This design was run with a modified .lib file in place of the original IHP SG13G2 PDK's. Gate delays, capacitances and power were changed (see the excerpt below), so these are not the results of the original IHP SG13G2. The PDK's .lef, .gds and wire RC files are unchanged.

<file path="src/rtl/toysram_pkg.sv">
// Shared constants for the toysram register-file subarray: sticky error flag layout.
package toysram_pkg;

  localparam int unsigned ERR_W    = 4;
  localparam int unsigned ERR_RWL0 = 0;
  localparam int unsigned ERR_RWL1 = 1;
  localparam int unsigned ERR_WWL  = 2;
  localparam int unsigned ERR_WBL  = 3;

endpackage

</file>
<file path="src/rtl/toysram_onehot_chk.sv">
// Classifies a wordline vector as zero-hot, one-hot or multi-hot.
module toysram_onehot_chk #(
  parameter int unsigned N = 32
) (
  input  logic [N-1:0] vec,
  output logic         zero_hot,
  output logic         one_hot,
  output logic         multi_hot
);

  // Clearing the lowest set bit leaves something only if two or more bits were set.
  logic [N-1:0] low_cleared;

  assign low_cleared = vec & (vec - N'(1));
  assign zero_hot    = ~|vec;
  assign multi_hot   = |low_cleared;
  assign one_hot     = ~zero_hot & ~multi_hot;

endmodule

</file>
<file path="src/rtl/toysram_rf_subarray.sv">
// ROWS x BITS register-file subarray: two one-hot read ports, one differential write port.
// Define TOYSRAM_RF_BYPASS_EN to make a read of the row being written return the new data.
module toysram_rf_subarray
  import toysram_pkg::*;
#(
  parameter int unsigned ROWS = 32,
  parameter int unsigned BITS = 12
) (
  input  logic             clk,
  input  logic             reset,
  input  logic [ROWS-1:0]  rwl0,
  input  logic [ROWS-1:0]  rwl1,
  input  logic [ROWS-1:0]  wwl,
  input  logic [BITS-1:0]  wbl,
  input  logic [BITS-1:0]  wblb,
  output logic [BITS-1:0]  rbl0,
  output logic [BITS-1:0]  rbl1,
  output logic [ERR_W-1:0] err,
  input  logic             err_clr
);

  logic [BITS-1:0]  mem_q [ROWS];
  logic [BITS-1:0]  row_rd [ROWS];
  logic [BITS-1:0]  rbl0_d, rbl0_q, rbl1_d, rbl1_q;
  logic [ERR_W-1:0] err_set, err_d, err_q;

  logic rwl0_zero, rwl0_one, rwl0_multi;
  logic rwl1_zero, rwl1_one, rwl1_multi;
  logic wwl_zero, wwl_one, wwl_multi;
  logic bl_ok, wr_ok;
  logic unused_hot;

  toysram_onehot_chk #(.N(ROWS)) u_chk_rwl0 (
    .vec       (rwl0),
    .zero_hot  (rwl0_zero),
    .one_hot   (rwl0_one),
    .multi_hot (rwl0_multi)
  );

  toysram_onehot_chk #(.N(ROWS)) u_chk_rwl1 (
    .vec       (rwl1),
    .zero_hot  (rwl1_zero),
    .one_hot   (rwl1_one),
    .multi_hot (rwl1_multi)
  );

  toysram_onehot_chk #(.N(ROWS)) u_chk_wwl (
    .vec       (wwl),
    .zero_hot  (wwl_zero),
    .one_hot   (wwl_one),
    .multi_hot (wwl_multi)
  );

  assign unused_hot = ^{rwl0_zero, rwl0_one, rwl1_zero, rwl1_one};

  assign bl_ok = &(wbl ^ wblb);
  assign wr_ok = wwl_one & bl_ok;

  for (genvar r = 0; r < ROWS; r++) begin : g_row_rd
`ifdef TOYSRAM_RF_BYPASS_EN
    assign row_rd[r] = (wr_ok && wwl[r]) ? wbl : mem_q[r];
`else
    assign row_rd[r] = mem_q[r];
`endif
  end

  // Unselected rows are gated out entirely, so their contents never reach the bitlines.
  always_comb begin
    rbl0_d = '0;
    rbl1_d = '0;
    for (int r = 0; r < ROWS; r++) begin
      if (rwl0[r]) rbl0_d = rbl0_d | row_rd[r];
      if (rwl1[r]) rbl1_d = rbl1_d | row_rd[r];
    end
  end

  always_comb begin
    err_set           = '0;
    err_set[ERR_RWL0] = rwl0_multi;
    err_set[ERR_RWL1] = rwl1_multi;
    err_set[ERR_WWL]  = wwl_multi;
    err_set[ERR_WBL]  = ~wwl_zero & ~bl_ok;
    err_d             = (err_clr ? '0 : err_q) | err_set;
  end

  always_ff @(posedge clk or posedge reset) begin
    if (reset) begin
      for (int r = 0; r < ROWS; r++) mem_q[r] <= '0;
    end else begin
      for (int r = 0; r < ROWS; r++) begin
        if (wr_ok && wwl[r]) mem_q[r] <= wbl;
      end
    end
  end

  always_ff @(posedge clk or posedge reset) begin
    if (reset) begin
      rbl0_q <= '0;
      rbl1_q <= '0;
      err_q  <= '0;
    end else begin
      rbl0_q <= rbl0_d;
      rbl1_q <= rbl1_d;
      err_q  <= err_d;
    end
  end

  assign rbl0 = rbl0_q;
  assign rbl1 = rbl1_q;
  assign err  = err_q;

endmodule

</file>
<file path="config.mk">
export PLATFORM = ihp-sg13g2
export DESIGN_NAME = toysram_rf_subarray
export DESIGN_NICKNAME = d
export VERILOG_FILES = /design/src/rtl/toysram_pkg.sv /design/src/rtl/toysram_onehot_chk.sv /design/src/rtl/toysram_rf_subarray.sv
export SDC_FILE = /design/constraint.sdc
export NUM_CORES = 1
export LEC_CHECK = 0
export BUFFER_PORTS_ARGS = -buffer_cell sg13g2_buf_2
export CORE_MARGIN = 22
export CORE_UTILIZATION = 58
export DETAILED_ROUTE_END_ITERATION = 12
export LIB_FILES = /design/modified/sg13g2_stdcell_typ_1p20V_25C.lib
export PLACE_DENSITY = 0.79
export SYNTH_ARGS = -nofsm -noshare
export SYNTH_HDL_FRONTEND = slang
export SYNTH_SLANG_ARGS = --single-unit
</file>
<file path="constraint.sdc">
create_clock -name clk -period 29 [get_ports clk]
set_input_delay 1.45 -clock clk [delete_from_list [all_inputs] [get_ports clk]]
set_output_delay 1.45 -clock clk [all_outputs]
set_load 0.01 [all_outputs]
</file>
<file path="ihp-sg13g2_excerpts/config.mk">
# From ihp-sg13g2/config.mk (excerpt)
# A value set with ?= is a default, which the design's own settings replace.
export DONT_USE_CELLS += \
sg13g2_lgcp_1 \
sg13g2_sighold \
sg13g2_slgcp_1 \
sg13g2_dfrbp_2
export CORE_MARGIN ?= 17.5
export PLACE_DENSITY ?= 0.65
export MIN_ROUTING_LAYER    ?= Metal2
export MAX_ROUTING_LAYER    ?= Metal5
</file>
<file path="ihp-sg13g2_excerpts/tech.lef">
# From ihp-sg13g2/lef/sg13g2_tech.lef (excerpt)
LAYER Metal2
  TYPE ROUTING ;
  DIRECTION VERTICAL ;
  PITCH 0.48 ;
  WIDTH 0.20 ;
END Metal2
LAYER Metal3
  TYPE ROUTING ;
  DIRECTION HORIZONTAL ;
  PITCH 0.42 ;
  WIDTH 0.20 ;
END Metal3
LAYER Metal4
  TYPE ROUTING ;
  DIRECTION VERTICAL ;
  PITCH 0.48 ;
  WIDTH 0.20 ;
END Metal4
LAYER Metal5
  TYPE ROUTING ;
  DIRECTION HORIZONTAL ;
  PITCH 0.42 ;
  WIDTH 0.20 ;
END Metal5
# From ihp-sg13g2/lef/sg13g2_stdcell.lef (excerpt)
SITE CoreSite
  CLASS CORE ;
  SIZE 0.48 BY 3.78 ;
END CoreSite
</file>
<file path="ihp-sg13g2_excerpts/setRC.tcl">
# From ihp-sg13g2/setRC.tcl (excerpt)
# Resistance in kohm and capacitance in pF, per um of wire. Final timing uses extracted values instead.
set_layer_rc -layer Metal2 -resistance 2.53519E-03 -capacitance 1.69121E-04
set_layer_rc -layer Metal3 -resistance 1.54329E-03 -capacitance 1.82832E-04
set_layer_rc -layer Metal4 -resistance 6.31424E-04 -capacitance 1.66454E-04
set_layer_rc -layer Metal5 -resistance 6.84051E-04 -capacitance 8.57431E-05
set_wire_rc -signal -resistance 2.07259E-03 -capacitance 1.73072E-04
set_wire_rc -clock -resistance 2.48603E-03 -capacitance 1.44812E-04
</file>
<file path="ihp-sg13g2_excerpts/modified/cells.lib">
/* Modified .lib (not the original IHP SG13G2 values) */
/* An excerpt, not the whole library; the values are the modified ones that the flow read. Cells:
   for some kinds of gate, the type with the most instances after synthesis of run 1. It also covers
   part of the worst setup path after synthesis of run 1. Delay tables are given for some arcs of
   that path, cut to the rows and columns near its slews and loads. Where several tables fit an
   arc's edges, the slowest sets its delay; tables that set no delay on this path are left out.
   Further tables are examples, with their first few index points only. Everything else is left out.
   */
/* /design/modified/sg13g2_stdcell_typ_1p20V_25C.lib (modified) */
library (sg13g2_stdcell_typ_1p20V_25C) {
  delay_model : table_lookup;
  capacitive_load_unit (1,pf);
  leakage_power_unit : "1pW";
  time_unit : "1ns";
  voltage_unit : "1V";
  input_threshold_pct_fall : 50;
  input_threshold_pct_rise : 50;
  nom_voltage : 1.2;
  output_threshold_pct_fall : 50;
  output_threshold_pct_rise : 50;
  slew_lower_threshold_pct_fall : 20;
  slew_lower_threshold_pct_rise : 20;
  slew_upper_threshold_pct_fall : 80;
  slew_upper_threshold_pct_rise : 80;
  power_lut_template (POWER_7x7ds1) {
    variable_1 : input_transition_time;
    variable_2 : total_output_net_capacitance;
  }
  lu_table_template (TIMING_DELAY_7x7ds1) {
    variable_1 : input_net_transition;
    variable_2 : total_output_net_capacitance;
  }
  power_lut_template (passive_POWER_7x1ds1) {
    variable_1 : input_transition_time;
  }
  cell (sg13g2_a22oi_1) {
    area : 10.8486;
    cell_leakage_power : 104.149;
    pin (Y) {
      direction : "output";
      function : "!((A1*A2)+(B1*B2))";
      timing () {
        related_pin : "A1";
        timing_sense : negative_unate;
        timing_type : combinational;
        cell_rise (TIMING_DELAY_7x7ds1) {
          index_1 ("0.0186, 0.0966");
          index_2 ("0.001, 0.0234");
          values ( \
            "0.0432602, 0.14844", \
            "0.0656224, 0.175085" \
          );
        }
      }
      internal_power () {
        related_pin : "B2";
        rise_power (POWER_7x7ds1) {
          index_1 ("0.0186, 0.0966");
          index_2 ("0.001, 0.0234, 0.039");
          values ( \
            "0.00259161, 0.00283633, 0.00282452", \
            "0.0023264, 0.00260987, 0.00267038" \
          );
        }
      }
    }
    pin (A1) {
      direction : "input";
      capacitance : 0.00322775;
      rise_capacitance : 0.00320379;
      fall_capacitance : 0.00325172;
    }
    pin (A2) {
      direction : "input";
      capacitance : 0.00321952;
      rise_capacitance : 0.00327294;
      fall_capacitance : 0.0031661;
    }
    pin (B1) {
      direction : "input";
      capacitance : 0.00315938;
      rise_capacitance : 0.00330205;
      fall_capacitance : 0.00301673;
    }
    pin (B2) {
      direction : "input";
      capacitance : 0.00313601;
      rise_capacitance : 0.00320194;
      fall_capacitance : 0.00307008;
    }
  }
  cell (sg13g2_and2_1) {
    area : 9.072;
    cell_leakage_power : 114.216;
    pin (X) {
      direction : "output";
      function : "(A*B)";
      timing () {
        related_pin : "B";
        timing_sense : positive_unate;
        timing_type : combinational;
        cell_rise (TIMING_DELAY_7x7ds1) {
          index_1 ("0.0186, 0.0966, 0.174");
          index_2 ("0.001, 0.0234, 0.039");
          values ( \
            "0.0985015, 0.194193, 0.254783", \
            "0.141477, 0.238265, 0.298933", \
            "0.170775, 0.269229, 0.329976" \
          );
        }
      }
    }
    pin (A) {
      direction : "input";
      capacitance : 0.00371214;
      rise_capacitance : 0.00371478;
      fall_capacitance : 0.00370948;
    }
    pin (B) {
      direction : "input";
      capacitance : 0.00370274;
      rise_capacitance : 0.00378067;
      fall_capacitance : 0.0036248;
    }
  }
  cell (sg13g2_buf_1) {
    area : 7.2576;
    cell_leakage_power : 90.4599;
    pin (X) {
      direction : "output";
      function : "A";
    }
    pin (A) {
      direction : "input";
      capacitance : 0.00228602;
      rise_capacitance : 0.00231566;
      fall_capacitance : 0.00225639;
    }
  }
  cell (sg13g2_buf_4) {
    area : 14.5152;
    pin (X) {
      direction : "output";
      function : "A";
      timing () {
        related_pin : "A";
        timing_sense : positive_unate;
        timing_type : combinational;
        cell_rise (TIMING_DELAY_7x7ds1) {
          index_1 ("0.0186, 0.0966");
          index_2 ("0.001, 0.0936, 0.156");
          values ( \
            "0.0899956, 0.186019, 0.241927", \
            "0.142954, 0.24048, 0.296097" \
          );
        }
        cell_fall (TIMING_DELAY_7x7ds1) {
          index_1 ("0.0186, 0.0966");
          index_2 ("0.001, 0.0936, 0.156");
          values ( \
            "0.0793046, 0.16084, 0.205815", \
            "0.126803, 0.20962, 0.254794" \
          );
        }
      }
    }
    pin (A) {
      direction : "input";
      capacitance : 0.00373917;
      rise_capacitance : 0.00389779;
      fall_capacitance : 0.00358056;
    }
  }
  cell (sg13g2_dfrbpq_1) {
    area : 48.9888;
    cell_leakage_power : 275.679;
    pin (Q) {
      direction : "output";
      function : "IQ";
      timing () {
        related_pin : "CLK";
        timing_sense : non_unate;
        timing_type : rising_edge;
        cell_rise (TIMING_DELAY_7x7ds1) {
          index_1 ("0.0186, 0.0966");
          index_2 ("0.001, 0.0234");
          values ( \
            "0.223526, 0.316825", \
            "0.277253, 0.371374" \
          );
        }
      }
    }
    pin (CLK) {
      direction : "input";
      capacitance : 0.00384986;
      rise_capacitance : 0.0041274;
      fall_capacitance : 0.00352605;
      internal_power () {
        rise_power (passive_POWER_7x1ds1) {
          index_1 ("0.0186, 0.0966");
          values ( \
            "0.0101631, 0.00980766" \
          );
        }
      }
    }
    pin (D) {
      direction : "input";
      capacitance : 0.00197327;
      rise_capacitance : 0.00195925;
      fall_capacitance : 0.00198731;
    }
    pin (RESET_B) {
      direction : "input";
      capacitance : 0.00707046;
      rise_capacitance : 0.00708426;
      fall_capacitance : 0.00705895;
    }
    ff (IQ,IQN) {
      clear : "RESET_B'";
      clocked_on : "CLK";
      next_state : "D";
    }
  }
  cell (sg13g2_inv_1) {
    area : 5.4432;
    cell_leakage_power : 52.2927;
    pin (Y) {
      direction : "output";
      function : "!(A)";
      timing () {
        related_pin : "A";
        timing_sense : negative_unate;
        timing_type : combinational;
        cell_rise (TIMING_DELAY_7x7ds1) {
          index_1 ("0.0186, 0.0966, 0.174");
          index_2 ("0.001, 0.0234, 0.039");
          values ( \
            "0.0213873, 0.0882928, 0.133262", \
            "0.0414267, 0.132474, 0.179236", \
            "0.0514377, 0.167471, 0.219686" \
          );
        }
      }
    }
    pin (A) {
      direction : "input";
      capacitance : 0.00332624;
      rise_capacitance : 0.00338627;
      fall_capacitance : 0.00326622;
    }
  }
  cell (sg13g2_mux2_1) {
    area : 18.144;
    cell_leakage_power : 157.657;
    pin (X) {
      direction : "output";
      function : "(!S*A0)+(S*A1)";
      timing () {
        related_pin : "S";
        timing_sense : negative_unate;
        timing_type : combinational;
        when : "(A0 * !A1)";
        cell_rise (TIMING_DELAY_7x7ds1) {
          index_1 ("0.0186, 0.0966");
          index_2 ("0.001, 0.0234, 0.039");
          values ( \
            "0.0959165, 0.153387, 0.189644", \
            "0.123556, 0.181113, 0.217382" \
          );
        }
      }
      internal_power () {
        related_pin : "S";
        rise_power (POWER_7x7ds1) {
          index_1 ("0.0186, 0.0966, 0.174");
          index_2 ("0.001, 0.0234");
          values ( \
            "0.00698911, 0.00728217", \
            "0.00691878, 0.00719698", \
            "0.00689476, 0.00711844" \
          );
        }
      }
    }
    pin (A0) {
      direction : "input";
      capacitance : 0.00389277;
      rise_capacitance : 0.00395221;
      fall_capacitance : 0.00383331;
    }
    pin (A1) {
      direction : "input";
      capacitance : 0.00403845;
      rise_capacitance : 0.00409766;
      fall_capacitance : 0.00397925;
    }
    pin (S) {
      direction : "input";
      capacitance : 0.00707043;
      rise_capacitance : 0.00713523;
      fall_capacitance : 0.00700564;
    }
  }
  cell (sg13g2_nand3_1) {
    area : 9.072;
    pin (Y) {
      direction : "output";
      function : "!(A*B*C)";
      timing () {
        related_pin : "B";
        timing_sense : negative_unate;
        timing_type : combinational;
        cell_fall (TIMING_DELAY_7x7ds1) {
          index_1 ("0.0186, 0.0966");
          index_2 ("0.001, 0.0234");
          values ( \
            "0.0490496, 0.173552", \
            "0.0729568, 0.20522" \
          );
        }
      }
    }
    pin (A) {
      direction : "input";
      capacitance : 0.00388769;
      rise_capacitance : 0.00393625;
      fall_capacitance : 0.00383913;
    }
    pin (B) {
      direction : "input";
      capacitance : 0.00406281;
      rise_capacitance : 0.00420513;
      fall_capacitance : 0.00392049;
    }
    pin (C) {
      direction : "input";
      capacitance : 0.00402188;
      rise_capacitance : 0.00418534;
      fall_capacitance : 0.00385842;
    }
  }
  cell (sg13g2_nand4_1) {
    area : 10.8864;
    cell_leakage_power : 39.3759;
    pin (Y) {
      direction : "output";
      function : "!(A*B*C*D)";
    }
    pin (A) {
      direction : "input";
      capacitance : 0.00387589;
      rise_capacitance : 0.00391833;
      fall_capacitance : 0.00383343;
    }
    pin (B) {
      direction : "input";
      capacitance : 0.00406396;
      rise_capacitance : 0.00419442;
      fall_capacitance : 0.00393348;
    }
    pin (C) {
      direction : "input";
      capacitance : 0.00408924;
      rise_capacitance : 0.00423687;
      fall_capacitance : 0.00394162;
    }
    pin (D) {
      direction : "input";
      capacitance : 0.00404911;
      rise_capacitance : 0.00421371;
      fall_capacitance : 0.00388452;
    }
  }
  cell (sg13g2_nor2_1) {
    area : 7.2576;
    cell_leakage_power : 58.8757;
    pin (Y) {
      direction : "output";
      function : "!(A+B)";
    }
    pin (A) {
      direction : "input";
      capacitance : 0.00325353;
      rise_capacitance : 0.00322303;
      fall_capacitance : 0.00328402;
    }
    pin (B) {
      direction : "input";
      capacitance : 0.00312339;
      rise_capacitance : 0.00320226;
      fall_capacitance : 0.00304451;
    }
  }
  cell (sg13g2_nor4_1) {
    area : 10.8864;
    pin (Y) {
      direction : "output";
      function : "!(A+B+C+D)";
      timing () {
        related_pin : "C";
        timing_sense : negative_unate;
        timing_type : combinational;
        cell_fall (TIMING_DELAY_7x7ds1) {
          index_1 ("0.0966, 0.174, 0.3294");
          index_2 ("0.001, 0.0234");
          values ( \
            "0.0751644, 0.162353", \
            "0.0968478, 0.208321", \
            "0.125572, 0.277983" \
          );
        }
      }
    }
    pin (A) {
      direction : "input";
      capacitance : 0.00319582;
      rise_capacitance : 0.00315907;
      fall_capacitance : 0.00323257;
    }
    pin (B) {
      direction : "input";
      capacitance : 0.00321321;
      rise_capacitance : 0.00320344;
      fall_capacitance : 0.00322297;
    }
    pin (C) {
      direction : "input";
      capacitance : 0.00318039;
      rise_capacitance : 0.0031952;
      fall_capacitance : 0.00316557;
    }
    pin (D) {
      direction : "input";
      capacitance : 0.00303087;
      rise_capacitance : 0.00312917;
      fall_capacitance : 0.00293258;
    }
  }
  cell (sg13g2_nor4_2) {
    area : 21.7728;
    pin (Y) {
      direction : "output";
      function : "!(A+B+C+D)";
      timing () {
        related_pin : "C";
        timing_sense : negative_unate;
        timing_type : combinational;
        cell_rise (TIMING_DELAY_7x7ds1) {
          index_1 ("0.0186, 0.0966");
          index_2 ("0.001, 0.0468");
          values ( \
            "0.116192, 0.465463", \
            "0.14626, 0.498639" \
          );
        }
      }
    }
    pin (A) {
      direction : "input";
      capacitance : 0.006162;
      rise_capacitance : 0.00609081;
      fall_capacitance : 0.00623318;
    }
    pin (B) {
      direction : "input";
      capacitance : 0.00611736;
      rise_capacitance : 0.0060988;
      fall_capacitance : 0.00613592;
    }
    pin (C) {
      direction : "input";
      capacitance : 0.0060691;
      rise_capacitance : 0.00609916;
      fall_capacitance : 0.00603905;
    }
    pin (D) {
      direction : "input";
      capacitance : 0.00592135;
      rise_capacitance : 0.00611899;
      fall_capacitance : 0.00572371;
    }
  }
  cell (sg13g2_o21ai_1) {
    area : 9.072;
    cell_leakage_power : 68.3856;
    pin (Y) {
      direction : "output";
      function : "!((A1+A2)*B1)";
      timing () {
        related_pin : "A1";
        timing_sense : negative_unate;
        timing_type : combinational;
        cell_rise (TIMING_DELAY_7x7ds1) {
          index_1 ("0.0186, 0.0966");
          index_2 ("0.001, 0.0234, 0.039");
          values ( \
            "0.100262, 0.33544, 0.496476", \
            "0.143022, 0.384048, 0.545508" \
          );
        }
      }
    }
    pin (A1) {
      direction : "input";
      capacitance : 0.0032704;
      rise_capacitance : 0.00336025;
      fall_capacitance : 0.00318055;
    }
    pin (A2) {
      direction : "input";
      capacitance : 0.00324038;
      rise_capacitance : 0.00342171;
      fall_capacitance : 0.00305905;
    }
    pin (B1) {
      direction : "input";
      capacitance : 0.00311334;
      rise_capacitance : 0.00320063;
      fall_capacitance : 0.00302605;
    }
  }
  cell (sg13g2_or4_1) {
    area : 14.5152;
    cell_leakage_power : 59.5723;
    pin (X) {
      direction : "output";
      function : "(A+B+C+D)";
      timing () {
        related_pin : "A";
        timing_sense : positive_unate;
        timing_type : combinational;
        cell_rise (TIMING_DELAY_7x7ds1) {
          index_1 ("0.0186, 0.0966, 0.174");
          index_2 ("0.001, 0.0234, 0.039");
          values ( \
            "0.098623, 0.200299, 0.264809", \
            "0.16152, 0.262972, 0.327504", \
            "0.204983, 0.308238, 0.372535" \
          );
        }
      }
    }
    pin (A) {
      direction : "input";
      capacitance : 0.002769;
      rise_capacitance : 0.00278309;
      fall_capacitance : 0.00275491;
    }
    pin (B) {
      direction : "input";
      capacitance : 0.00267195;
      rise_capacitance : 0.00270951;
      fall_capacitance : 0.0026344;
    }
    pin (C) {
      direction : "input";
      capacitance : 0.0026369;
      rise_capacitance : 0.00269145;
      fall_capacitance : 0.00258236;
    }
    pin (D) {
      direction : "input";
      capacitance : 0.00254905;
      rise_capacitance : 0.00266063;
      fall_capacitance : 0.00243747;
    }
  }
  cell (sg13g2_xnor2_1) {
    area : 14.5152;
    cell_leakage_power : 97.3835;
    pin (Y) {
      direction : "output";
      function : "!(A^B)";
      timing () {
        related_pin : "A";
        timing_sense : non_unate;
        timing_type : combinational;
        cell_rise (TIMING_DELAY_7x7ds1) {
          index_1 ("0.0186, 0.0966, 0.174");
          index_2 ("0.001, 0.0234");
          values ( \
            "0.083226, 0.285215", \
            "0.125365, 0.334432", \
            "0.151542, 0.376942" \
          );
        }
      }
    }
    pin (A) {
      direction : "input";
      capacitance : 0.00725211;
      rise_capacitance : 0.00729492;
      fall_capacitance : 0.00720929;
    }
    pin (B) {
      direction : "input";
      capacitance : 0.00656392;
      rise_capacitance : 0.0065914;
      fall_capacitance : 0.00653644;
    }
  }
}
</file>
# results with the modified .lib
Yosys cells after proc, flatten, opt, wreduce, memory -nomap -nowiden:

Index checks and enable logic that the tools add are counted.
W data, S select, Z words.

* input bits: 123
* logic and storage cells: 212
* register bits: 412
* output and inout bits: 28

* multiplexer cells: 65
* bitwise logic cells: 72
* reductions and logical operators: 37
* add/subtract/negate cells: 3

Operators by type and width (number)
* $mux W12: 64
* $or A12 B12 Y12: 62
* $reduce_or A32 Y1: 4
* $and A32 B32 Y32: 3
* $sub A32 B1 Y32 const B: 3
* $logic_and A1 B1 Y1: 32
* $reduce_and A12 Y1: 1
* $xor A12 B12 Y12: 1
* $mux W4: 1
* $or A4 B4 Y4: 1
* $and A1 B1 Y1: 3
* $not A1 Y1: 2

Longest topological paths before layout:

Gate-level depths: netlist of run 1.

* word-level depth: 63
* gate-level depth with buffers: 15

Cells and area by module:

From an unflattened synthesis of run 1, not the netlist that was laid out.

* cells, all modules: 1804
* area total of the unflattened synthesis: 39129.0 um2

By module, submodules not included
* toysram_rf_subarray: cells each 1579, area each 36718.0 um2, instances 1, sequential area each 20183.4 um2
* toysram_onehot_chk: cells each 75, area each 803.7 um2, instances 3, sequential area each 0.0 um2

Worst setup path after synthesis of run 1:

OpenSTA, ideal clock, no wires.

* path type: in2reg
* from: input wwl[6]
* to: register mem_q[60] (netlist name)
* stages: 15
* path buffers: 7
* arrival time: 3.363 ns
* slack: 25.469 ns
* cell sequence: buf_8 nor4_2 and2_1 buf_4 nand3_1 buf_4 nor4_1 nor4_1 nor4_2 buf_8 buf_16 nand3_1 buf_4 buf_16 mux2_1

* longest elaborated chain between the ends: 7

Ends and longest elaborated chain
* start, declared: RTL line toysram_rf_subarray.sv:13 `input logic [ROWS-1:0] wwl,`
* $sub A32 B1 Y32: RTL line toysram_onehot_chk.sv:14 `assign low_cleared = vec & (vec - N'(1));`
* $and A32 B32 Y32: RTL line toysram_onehot_chk.sv:14
* $reduce_or A32 Y1: RTL line toysram_onehot_chk.sv:16 `assign multi_hot = |low_cleared;`
* $not A1 Y1: RTL line toysram_onehot_chk.sv:17 `assign one_hot = ~zero_hot & ~multi_hot;`
* $and A1 B1 Y1 *: RTL line toysram_onehot_chk.sv:17
* $and A1 B1 Y1 *: RTL line toysram_rf_subarray.sv:57 `assign wr_ok = wwl_one & bl_ok;`
* $logic_and A1 B1 Y1 *: RTL line toysram_rf_subarray.sv:91 `if (wr_ok && wwl[r]) mem_q[r] <= wbl;`
* end signal, assigned by index: RTL line toysram_rf_subarray.sv:91
* end, declared: RTL line toysram_rf_subarray.sv:22 `logic [BITS-1:0] mem_q [ROWS];`

Mark *: on every way between the ends. The rest lies on a longest branch, timed or not.
A chain may end at the register's enable or synchronous reset.

Worst setup path in the final report of run 1:

* from: input wwl[3]
* to: register mem_q[320] (netlist name)

The elaborated chain is that of the path after synthesis.

Use of the excerpt's cells after synthesis of run 1:

Instances and area
* dfrbpq_1: number 412, area 20183.4 um2
* a22oi_1: number 389, area 4220.1 um2
* mux2_1: number 384, area 6967.3 um2
* buf_1: number 177, area 1284.6 um2
* nand4_1: number 103, area 1121.3 um2
* buf_4: number 41, area 595.1 um2
* nand3_1: number 40, area 362.9 um2
* or4_1: number 33, area 479.0 um2
* o21ai_1: number 32, area 290.3 um2
* nor2_1: number 32, area 232.2 um2
* inv_1: number 19, area 103.4 um2
* nor4_1: number 17, area 185.1 um2
* xnor2_1: number 12, area 174.2 um2
* nor4_2: number 5, area 108.9 um2
* and2_1: number 2, area 18.1 um2
* types not in the excerpt (17): number 163, area 2823.2 um2
* all cells: number 1861, area 39149.1 um2

Worst setup path after synthesis of run 1, arc by arc:

OpenSTA, ideal clock, no wires.

* path type: in2reg
* input arrival: 1.4500 ns

Arc by arc
* buf_8: timing arc A to X, edge in and out fall to fall, input slew 0.0000 ns, fanout 5, output load 0.0199 pF, arc delay 0.0772 ns, output arrival 1.5272 ns
* nor4_2: timing arc A to Y, edge in and out fall to rise, input slew 0.0285 ns, fanout 1, output load 0.0038 pF, arc delay 0.1665 ns, output arrival 1.6938 ns
* and2_1: timing arc B to X, edge in and out rise to rise, input slew 0.1205 ns, fanout 1, output load 0.0039 pF, arc delay 0.1631 ns, output arrival 1.8569 ns
* buf_4: timing arc A to X, edge in and out rise to rise, input slew 0.0470 ns, fanout 8, output load 0.0326 pF, arc delay 0.1422 ns, output arrival 1.9991 ns
* nand3_1: timing arc B to Y, edge in and out rise to fall, input slew 0.0635 ns, fanout 1, output load 0.0036 pF, arc delay 0.0777 ns, output arrival 2.0767 ns
* buf_4: timing arc A to X, edge in and out fall to fall, input slew 0.0628 ns, fanout 8, output load 0.0265 pF, arc delay 0.1289 ns, output arrival 2.2056 ns
* nor4_1: timing arc D to Y, edge in and out fall to rise, input slew 0.0460 ns, fanout 1, output load 0.0032 pF, arc delay 0.1350 ns, output arrival 2.3406 ns
* nor4_1: timing arc C to Y, edge in and out rise to fall, input slew 0.1513 ns, fanout 1, output load 0.0060 pF, arc delay 0.1140 ns, output arrival 2.4546 ns
* nor4_2: timing arc C to Y, edge in and out fall to rise, input slew 0.0738 ns, fanout 1, output load 0.0088 pF, arc delay 0.1973 ns, output arrival 2.6519 ns
* buf_8: timing arc A to X, edge in and out rise to rise, input slew 0.1783 ns, fanout 4, output load 0.0567 pF, arc delay 0.1804 ns, output arrival 2.8322 ns
* buf_16: timing arc A to X, edge in and out rise to rise, input slew 0.0605 ns, fanout 10, output load 0.0416 pF, arc delay 0.1071 ns, output arrival 2.9393 ns
* nand3_1: timing arc C to Y, edge in and out rise to fall, input slew 0.0332 ns, fanout 1, output load 0.0036 pF, arc delay 0.0715 ns, output arrival 3.0108 ns
* buf_4: timing arc A to X, edge in and out fall to fall, input slew 0.0614 ns, fanout 3, output load 0.0309 pF, arc delay 0.1320 ns, output arrival 3.1428 ns
* buf_16: timing arc A to X, edge in and out fall to fall, input slew 0.0500 ns, fanout 10, output load 0.0701 pF, arc delay 0.1148 ns, output arrival 3.2576 ns
* mux2_1: timing arc S to X, edge in and out fall to rise, input slew 0.0380 ns, fanout 1, output load 0.0020 pF, arc delay 0.1052 ns, output arrival 3.3628 ns

* arrival time: 3.3628 ns
* required time: 28.8322 ns
* slack: 25.4694 ns

# results with the modified .lib
==> results by group, run 1 <==
Synthesis
  • Library cells used by synthesis: 32
  • Cell Area, Synth: approximately 40000 um2
  • Cells after synthesis: about 1900
  • Ranking of synthesized cells by area: dfrbpq_1, mux2_1, a22oi_1
  • Synth Net Count: a little under 2000
  • Synth area leader: dfrbpq_1
  • #FFs+latches synth: a little over 400
  • Top-area cell type share of the netlist area: 0.516
  • Ys flop type: dfrbpq_1
  • Sequential area share after synthesis: 0.516
  • YS warnings: 1
  • Synth Area per Inst: between 20 and 25 um2

GRT
  • All-Layer GR Usage: 0.172
  • Vias in the first global route: roughly 19000
  • GRT overflow: 0
  • First-pass GRT wire length: approximately 170000 um
  • Largest net degree at the start of global routing: 9
  • Initial antenna violation count: 0

Clock tree
  • Clock Latency Late Sink: between 400 and 500 ps
  • Sinks on Clock Net: between 400 and 500
  • CTS tree: done
  • CTS root buffer: buf_8
  • Hold Buf Count CTS: 0
  • CTS resizes: 0
  • CTS Buffer Depth: 3
  • Postcts setup bufs: 0
  • Clock transition at the registers of the reported paths: around 40 ps
  • H-tree Lvls: 3
  • TritonCTS Buffers: 61

Min path
  • Hold Crit Endpoint: mem_q[56]$_DFFE_PP0P_
  • Hold Crit Depth: 1
  • Min-delay src: mem_q[56]$_DFFE_PP0P_
  • Class of the worst hold path: reg2reg

Detailed routing
  • Routed WL: 127000 um
  • TritonRoute pass-1 iters: 6
  • Via-to-Cell Ratio: between 9 and 10
  • DRT antenna net count: 0
  • DRT iter0 DRCs: ~2800
  • DRC Markers: 0
  • WL/cell: slightly above 60 um
  • Via Count: 19600

Power
  • Sw frac: 0.203
  • Cell-internal power: about 960 uW
  • Reg power frac: 0.587
  • Leak Pwr: 1010 nW
  • Max VDD drop: between 0.0004 and 0.0005 V
  • Sw Pwr: approximately 240 uW
  • Power consumption: between 1 and 1.5 mW
  • Combinational share of power: 0.052
  • Pwr Density: ~29 nW/um2
  • Clk pwr share: 0.361

Worst setup path
  • Crit path DAT: roughly 5400 ps
  • R2r setup slk: approximately 28000 ps
  • Worst-path fanout max: 8
  • Critical R2R Capture: rbl1[11]$_DFF_PP0_
  • Critical Path RT: 29290 ps
  • CP Launch Type: primary input
  • Reg2reg path depth: 3
  • WS Path Type: in2reg
  • CP endpoint kind: flip-flop
  • RR Startpoint: mem_q[119]$_DFFE_PP0P_

Cells and area
  • # diodes: 0
  • Fin util: 0.622
  • Nets: 2180
  • Filler Cells Inserted: about 3100
  • Share of layout cells above drive strength 1: 0.109
  • Syn-to-layout area delta: 6.04%

Timing
  • Headroom to the max-slew limit: 0.564
  • Max Freq: 194 MHz
  • Least-Margin Pin Slew: about 1100 ps
  • RSZ-0062 raised after global routing: no
  • Crit path time final: between 5000 and 6000 ps
  • Final Max Slew Viols: 0
  • Max-fanout violation count: 0
  • # setup viols final: 0
  • Setup tns final: 0 ps
  • Hold Vio Cnt, Final: 0
  • Period utilization: 0.178
  • Worst Clk Skew: between 9 and 10 ps

Floorplan
  • Tap Count: 0
  • Initial Util: 0.587
  • Top Ports: 151
  • Die width: about 300 um
  • Std-Cell Rows: 68
  • Die height: around 300 um
  • Core Area: roughly 67000 um2
  • Die area: ~90000 um2

Placement
  • Input/output buffers: 150
  • Post-DP HPWL: roughly 94000 um
  • Routability congestion estimate: between 0.6 and 0.7

Job
  • Max capacitance violation total: 0

Outcome
  • Status: finished clean
layout by cell type (no fill, tap or decap):
master      n
a21o_1      6
a21oi_1    31
a221oi_1    4
a22oi_1   389
and2_1      2
and3_2      1
buf_1     253
buf_16     57
buf_2     150
buf_8       9
dfrbpq_1  412
inv_1      19
mux2_1    384
nand2_1    13
nand2_2     1
nand2b_1   13
nand3_1    40
nand3b_1    2
nand4_1   103
nor2_1     32
nor2_2      1
nor2b_1     2
nor3_1     17
nor3_2      1
nor4_1     17
nor4_2      5
o21ai_1    32
or2_1      12
or3_1       7
or4_1      33
xnor2_1    12
state kept, by name, indices dropped and copies added (netlist names):
register  cells
rbl0         12
mem_q       384
err           4
rbl1         12
worst max-delay path, stage by stage:
cell     delay [ps]
buf_2            90
or4_1           420
nor2_2          220
nand3_1         320
or3_1           340
or2_1           170
a21oi_1         180
buf_1           280
buf_1           290
buf_1           310
nand3_1         700
buf_1           470
mux2_1          170
cells by family (layout without fill, tap and decap cells):
family,after synthesis,after routing,synth area share
AOI/OAI and AO/OA,462,462,0.126
DFF,412,412,0.516
muxes,384,384,0.178
and+or+nand+nor,302,302,0.0809
buffers and inverters,289,488,0.0953
xor gates and xnor gates,12,12,0.00445
synthesized netlist by cell type (all sizes together) (13+ instances only):
cell / n
nor3: 18
nor4: 22
nand3: 40
or4: 33
nand4: 103
a22oi: 389
a21oi: 31
nand2b: 13
buf: 270
o21ai: 32
mux2: 384
nor2: 33
dfrbpq: 412
nand2: 14
inv: 19
power groups by stage:
stage	clock network, mW	logic [mW]	registers (mW)
2_1_floorplan	0	0.0279	0.734
5_1_grt	0.445	0.0623	0.704
4_1_cts	0.427	0.0581	0.705
6_report	0.433	0.0626	0.704
3_5_place_dp	0	0.0577	0.713
3_3_place_gp	0	0.0570	0.713
through the flow:
step,worst slack [ps],hold slack (ps),std cells,instance area (um2)
global placement,23650,405,1994,38700
CTS,24010,427,2060,41500
finish,23850,427,2060,41500
floorplan,16570,392,1861,39200
detailed placement,23520,409,1994,38700
global route,23710,439,2060,41500
area by class of cell:
class	instances	area (um2)	area share
inverters	19	103	0.00249
flip-flops and latches	412	20200	0.486
repair buffers	403	3200	0.0770
multi-input cells	1160	15200	0.367
clock buffers	66	2800	0.0674
metal layers:
layer   share of wire  GRT usage  wire length, um
Metal5          0.043     0.0111             5390
Metal4           0.18     0.0712            22400
Metal3           0.42      0.270            53000
Metal2           0.36      0.351            46000
worst max path at each step:
stage | from | to | slack, ps | cells past startpoint
floorplan | reset | err[0]$_DFF_PP0_ | 16570 | 1
global placement | wwl[3] | mem_q[267]$_DFFE_PP0P_ | 23650 | 14
detailed placement | wwl[3] | mem_q[275]$_DFFE_PP0P_ | 23520 | 13
CTS | wwl[3] | mem_q[266]$_DFFE_PP0P_ | 24010 | 14
global route | wwl[2] | mem_q[320]$_DFFE_PP0P_ | 23710 | 14
finish | wwl[3] | mem_q[320]$_DFFE_PP0P_ | 23850 | 13
No activity file was read; power rests on OpenSTA's default activity.
==> run 2, diff against run 1 <==
Settings changed: ABC_AREA from default to 1, CORE_UTILIZATION 58 to 55, PLACE_DENSITY 0.79 to 0.78.
Clock period 29 ns to 4.4 ns, I/O delays scaled along.
# results with the modified .lib
==> results by group, run 2 <==
Outcome
  • Status: finished, violations left
  • Failing checks: design-rule violations

GRT
  • Vias in the first global route: 25000
  • Initial antenna violation count: 0
  • Largest net degree at the start of global routing: 9
  • First-pass GRT wire length: 214000 um
  • GRT overflow: 0
  • All-Layer GR Usage: 0.183

Floorplan
  • Die area: between 100000 and 150000 um2
  • Die width: 327 um
  • Std-Cell Rows: 74
  • Initial Util: 0.556
  • Die height: about 330 um
  • Tap Count: 0
  • Core Area: ~79000 um2
  • Top Ports: 151

Clock tree
  • H-tree Lvls: 3
  • Sinks on Clock Net: approximately 410
  • CTS Buffer Depth: 3
  • Hold Buf Count CTS: 0
  • CTS tree: done
  • TritonCTS Buffers: a little over 60
  • Clock transition at the registers of the reported paths: around 30 ps
  • Clock Latency Late Sink: around 400 ps
  • CTS root buffer: buf_16

Detailed routing
  • Routed WL: about 160000 um
  • DRT iter0 DRCs: 4211
  • Via Count: ~27000
  • TritonRoute pass-1 iters: 13
  • Via-to-Cell Ratio: about 8.6
  • WL/cell: 48.9 um
  • DRC Markers: 4
  • DRT antenna net count: 0

Cells and area
  • Syn-to-layout area delta: 7.47%
  • Most frequent cells in the layout: nand2_1, nand4_1, buf_1, dfrbpq_1, a22oi_1
  • Number of flip-flops in the largest register: around 380
  • # diodes: 0
  • Filler Cells Inserted: 4121
  • Fin util: 0.598
  • Nets: approximately 3300
  • Share of layout cells above drive strength 1: 0.127
  • Most common cell after layout, fill and taps aside: nand2_1
  • Finished Layout Cells: 3168
  • Reg with most FFs: mem_q

Power
  • Max VDD drop: 0.00858 V
  • Power consumption: 8.10 mW
  • Pwr Density: about 170 nW/um2
  • Leak Pwr: between 1000 and 1500 nW

Timing
  • # setup viols final: 0
  • Hold Vio Cnt, Final: 0
  • Headroom to the max-slew limit: 0.771
  • Max Freq: about 240 MHz
  • Least-Margin Pin Slew: 573 ps
  • Final Max Slew Viols: 0
  • Post-layout worst setup margin: 266 ps
  • Worst Clk Skew: roughly 16 ps
  • RSZ-0062 raised after global routing: no
  • Max-fanout violation count: 0
  • Period utilization: 0.940
  • Crit path time final: between 4000 and 5000 ps

Placement
  • DP Worst Slack: -153 ps
  • DP Cell Count: 3100
  • Routability congestion estimate: around 0.82
  • Post-DP HPWL: around 130000 um
  • Input/output buffers: 150

Synthesis
  • Library cells used by synthesis: 33
  • Cells after synthesis: approximately 2900
  • Ranking of synthesized cells by area: dfrbpq_1, nand2_1, nand4_1
  • Top-area cell type share of the netlist area: 0.459
  • #FFs+latches synth: between 400 and 500
  • Commonest cells in the netlist: nand2_1, nand4_1, dfrbpq_1
  • Most common cell in the netlist: nand2_1
  • Ys flop type: dfrbpq_1
  • Synth area leader: dfrbpq_1
  • Cell Area, Synth: around 44000 um2
  • Sequential area share after synthesis: 0.459
  • Synth Area per Inst: about 15 um2
  • YS warnings: 1
  • Synth Net Count: slightly below 3000

Worst setup path
  • WS Path Type: in2reg
  • Worst-path fanout max: 8
  • Critical Path RT: between 4000 and 5000 ps
  • CP Launch Type: primary input
  • CP endpoint kind: flip-flop
  • Crit path DAT: around 4400 ps

Min path
  • Class of the worst hold path: in2reg

Job
  • Max capacitance violation total: 0
## run 2: path summary, 6_finish.rpt
| check | start | endpoint | slack [ps] | cells past startpoint |
|---|---|---|---|---|
| max | wwl[0] | mem_q[242]$_DFFE_PP0P_ | 270 | 28 |
| min | err_clr | err[2]$_DFF_PP0_ | 70 | 2 |
| max reg2reg | err[0]$_DFF_PP0_ | err[0]$_DFF_PP0_ | 1990 | 22 |
| min reg2reg | err[2]$_DFF_PP0_ | err[2]$_DFF_PP0_ | 430 | 2 |
| max in group asynchronous | reset | mem_q[295]$_DFFE_PP0P_ | 2640 | 7 |
| min in group asynchronous | reset | mem_q[224]$_DFFE_PP0P_ | 290 | 3 |
## run 2: through the flow
step	TNS [ps]	hold slack, ps	area, um2
2_1_floorplan	0	350	44000
3_3_place_gp	0	403	44200
3_5_place_dp	-3370	401	44300
4_1_cts	0	19.8	47300
5_1_grt	0	28.7	47300
6_report	0	72.6	47300
## run 2: timing repair
action                     CTS  global route
gates resized for setup      0             1
setup buffers                0             2
setup endpoints to repair    0            12
## run 2: cells by family (layout without fill, tap and decap cells)
family,after synthesis,in the layout,share of synthesized area
flops,412,412,0.459
simple gates,1568,1568,0.319
buf+inv,470,779,0.121
compound gates,403,403,0.0992
xor+xnor,6,6,0.00198
## run 2: metal layers
layer / routed length (um) / global-route usage / vias to the layer above
Metal1: - / - / 11100
Metal2: 54300 / 0.374 / 12100
Metal3: 61300 / 0.272 / 2910
Metal4: 28200 / 0.0688 / 1003
Metal5: 11300 / 0.0297 / -
## run 2: power by group
group	internal (mW)	switching [mW]
combinational	0.0614	0.362
clock	1.72	1.31
sequential	4.64	0.00000155
total	6.42	1.67
## run 2: layout make-up
cell class                      instances  area [um2]  area share
Clock buffer                           66        2990      0.0633
Multi-Input combinational cell       1977       18500       0.391
Timing Repair Buffer                  641        5230       0.111
Inverter                               72         401     0.00848
Sequential cell                       412       20200       0.427
## run 2: worst max-delay path: stages
cell and delay (ps):
buf_2 80, nor2_2 110, nand4_1 180, inv_2 70, nand4_1 130, inv_1 60, nand4_1 160, nor2_2 160
nand4_1 170, nor2_2 140, buf_8 140, nand4_1 140, nor3_2 190, nand4_1 180, nor2_2 150, nand3_1 140
nor2_2 130, nand3_1 140, nand2_1 60, nand3_1 120, a21oi_2 180, buf_8 190, buf_8 110, buf_1 240
nand3_1 200, buf_1 380, nand2_1 100, nand2_1 50
==> run 3, diff against run 2 <==
Settings changed: CORE_MARGIN 22 to 17.
# results with the modified .lib
==> results by group, run 3 (synthesis results as in run 2) <==
Worst setup path
  • WS Path Type: in2reg
  • R2r setup slk: around 1900 ps
  • Worst-path fanout max: 8
  • Crit-path slowest cell: nor2_2
  • Critical Path RT: around 4600 ps
  • Worst path max stage delay: around 240 ps
  • Most common cell on crit path: nand4_1
  • CP endpoint kind: flip-flop
  • CP Launch Type: primary input
  • Crit path DAT: 4210 ps

Detailed routing
  • TritonRoute pass-1 iters: 13
  • DRT iter0 DRCs: around 4000
  • DRT antenna net count: 0
  • WL/cell: around 49 um
  • Routed WL: approximately 150000 um
  • Via-to-Cell Ratio: 8.60
  • DRC Markers: 0
  • Via Count: approximately 27000

Cells and area
  • # diodes: 0
  • Most frequent cells in the layout: nand2_1, nand4_1, dfrbpq_1, buf_1, a22oi_1
  • Share of layout cells above drive strength 1: 0.127
  • Storage cell area: just over 20000 um2
  • Multi-input logic area: about 18000 um2
  • Fin util: 0.598
  • Filler Cells Inserted: around 4100
  • Most common cell after layout, fill and taps aside: nand2_1
  • Number of flip-flops in the largest register: 384
  • Nets: ~3300
  • Finished Layout Cells: 3149
  • Reg with most FFs: mem_q
  • Syn-to-layout area delta: 7.24%

Clock tree
  • CTS root buffer: buf_16
  • H-tree Lvls: 3
  • Sinks on Clock Net: between 400 and 500
  • CTS tree: done
  • TritonCTS Buffers: between 60 and 70
  • CTS Buffer Depth: 3
  • Clock transition at the registers of the reported paths: around 40 ps
  • Clock Latency Late Sink: 400 ps

Floorplan
  • Core Area: ~80000 um2
  • Std-Cell Rows: 74
  • Die height: between 300 and 400 um
  • Tap Count: 0
  • Die area: around 100000 um2
  • Initial Util: 0.557
  • Top Ports: 151
  • Die width: 317 um

Timing
  • # setup viols final: 0
  • Period utilization: 0.905
  • RSZ-0062 raised after global routing: no
  • Worst Clk Skew: 14.0 ps
  • Headroom to the max-slew limit: 0.759
  • Hold Vio Cnt, Final: 0
  • Crit path time final: between 3000 and 4000 ps
  • Least-Margin Pin Slew: slightly above 600 ps
  • Max Freq: roughly 250 MHz
  • Final Max Slew Viols: 0
  • Post-layout worst setup margin: about 420 ps
  • Max-fanout violation count: 0

GRT
  • Metal3 usage: 0.292
  • GRT overflow: 0
  • Gr busiest metal: Metal2
  • Metal4 Track Usage GR: 0.0656
  • All-Layer GR Usage: 0.193
  • First-pass GRT wire length: ~210000 um
  • Largest net degree at the start of global routing: 9
  • Vias in the first global route: between 20000 and 25000
  • GR Util Metal2: 0.403
  • Initial antenna violation count: 0

Placement
  • DP Cell Count: a little over 3000
  • Input/output buffers: 150
  • DP Worst Slack: -32.1 ps
  • Post-DP HPWL: 125000 um
  • Routability congestion estimate: about 0.8

Min path
  • Class of the worst hold path: in2reg

Power
  • Pwr Density: between 150 and 200 nW/um2
  • Max VDD drop: between 0.005 and 0.006 V
  • Leak Pwr: around 1200 nW

Outcome
  • Status: finished clean

Job
  • Max capacitance violation total: 0
run 3: cell type report:
class | instances | area share
flip-flops and latches | 412 | 0.428
multi-input cells | 1977 | 0.392
inverters | 72 | 0.00850
repair buffers | 622 | 0.109
clock buffers | 66 | 0.0634
run 3: metal layers:
| layer | share of wire | wire length (um) |
|---|---|---|
| Metal2 | 0.35 | 54600 |
| Metal3 | 0.40 | 61900 |
| Metal5 | 0.064 | 9900 |
| Metal4 | 0.18 | 27600 |
run 3: timing repair:
item	in CTS	in global routing
setup endpoints to repair	0	6
setup buffers	0	4
resized for setup	0	1
hold buffers	0	0
run 3: final timing paths:
check                            startpoint  depth (start not counted)                     end
setup / recovery                     wwl[0]                         28  mem_q[373]$_DFFE_PP0P_
hold / removal                      err_clr                          2        err[3]$_DFF_PP0_
setup reg to reg           err[1]$_DFF_PP0_                         20        err[1]$_DFF_PP0_
hold reg to reg            err[3]$_DFF_PP0_                          2        err[3]$_DFF_PP0_
max in group asynchronous             reset                          6   mem_q[31]$_DFFE_PP0P_
min in group asynchronous             reset                          3  mem_q[214]$_DFFE_PP0P_
run 3: where the power goes:
part | internal (mW) | switching [mW] | total [mW]
sequential | 4.64 | 0.00000138 | 4.65
clock | 1.72 | 1.30 | 3.02
combinational | 0.0611 | 0.359 | 0.420
run 3: critical path: cells and delay by family:
kind | cells | cell delay, ps
AND/OR/NAND/NOR | 17 | 2600
buffers and inverters | 10 | 1270
AO/OA/AOI/OAI | 1 | 110
run 3: through the flow:
step | TNS (ps) | power, mW | hold WS [ps] | instance area, um2
after global routing | 0 | 8.19 | 8.59 | 47200
after CTS | 0 | 8.03 | 16.1 | 47100
after detailed placement | -139 | 5.09 | 419 | 44100
after floorplan | 0 | 4.94 | 350 | 44000
after global placement | 0 | 5.08 | 414 | 44100
final | 0 | 8.09 | 64.8 | 47200
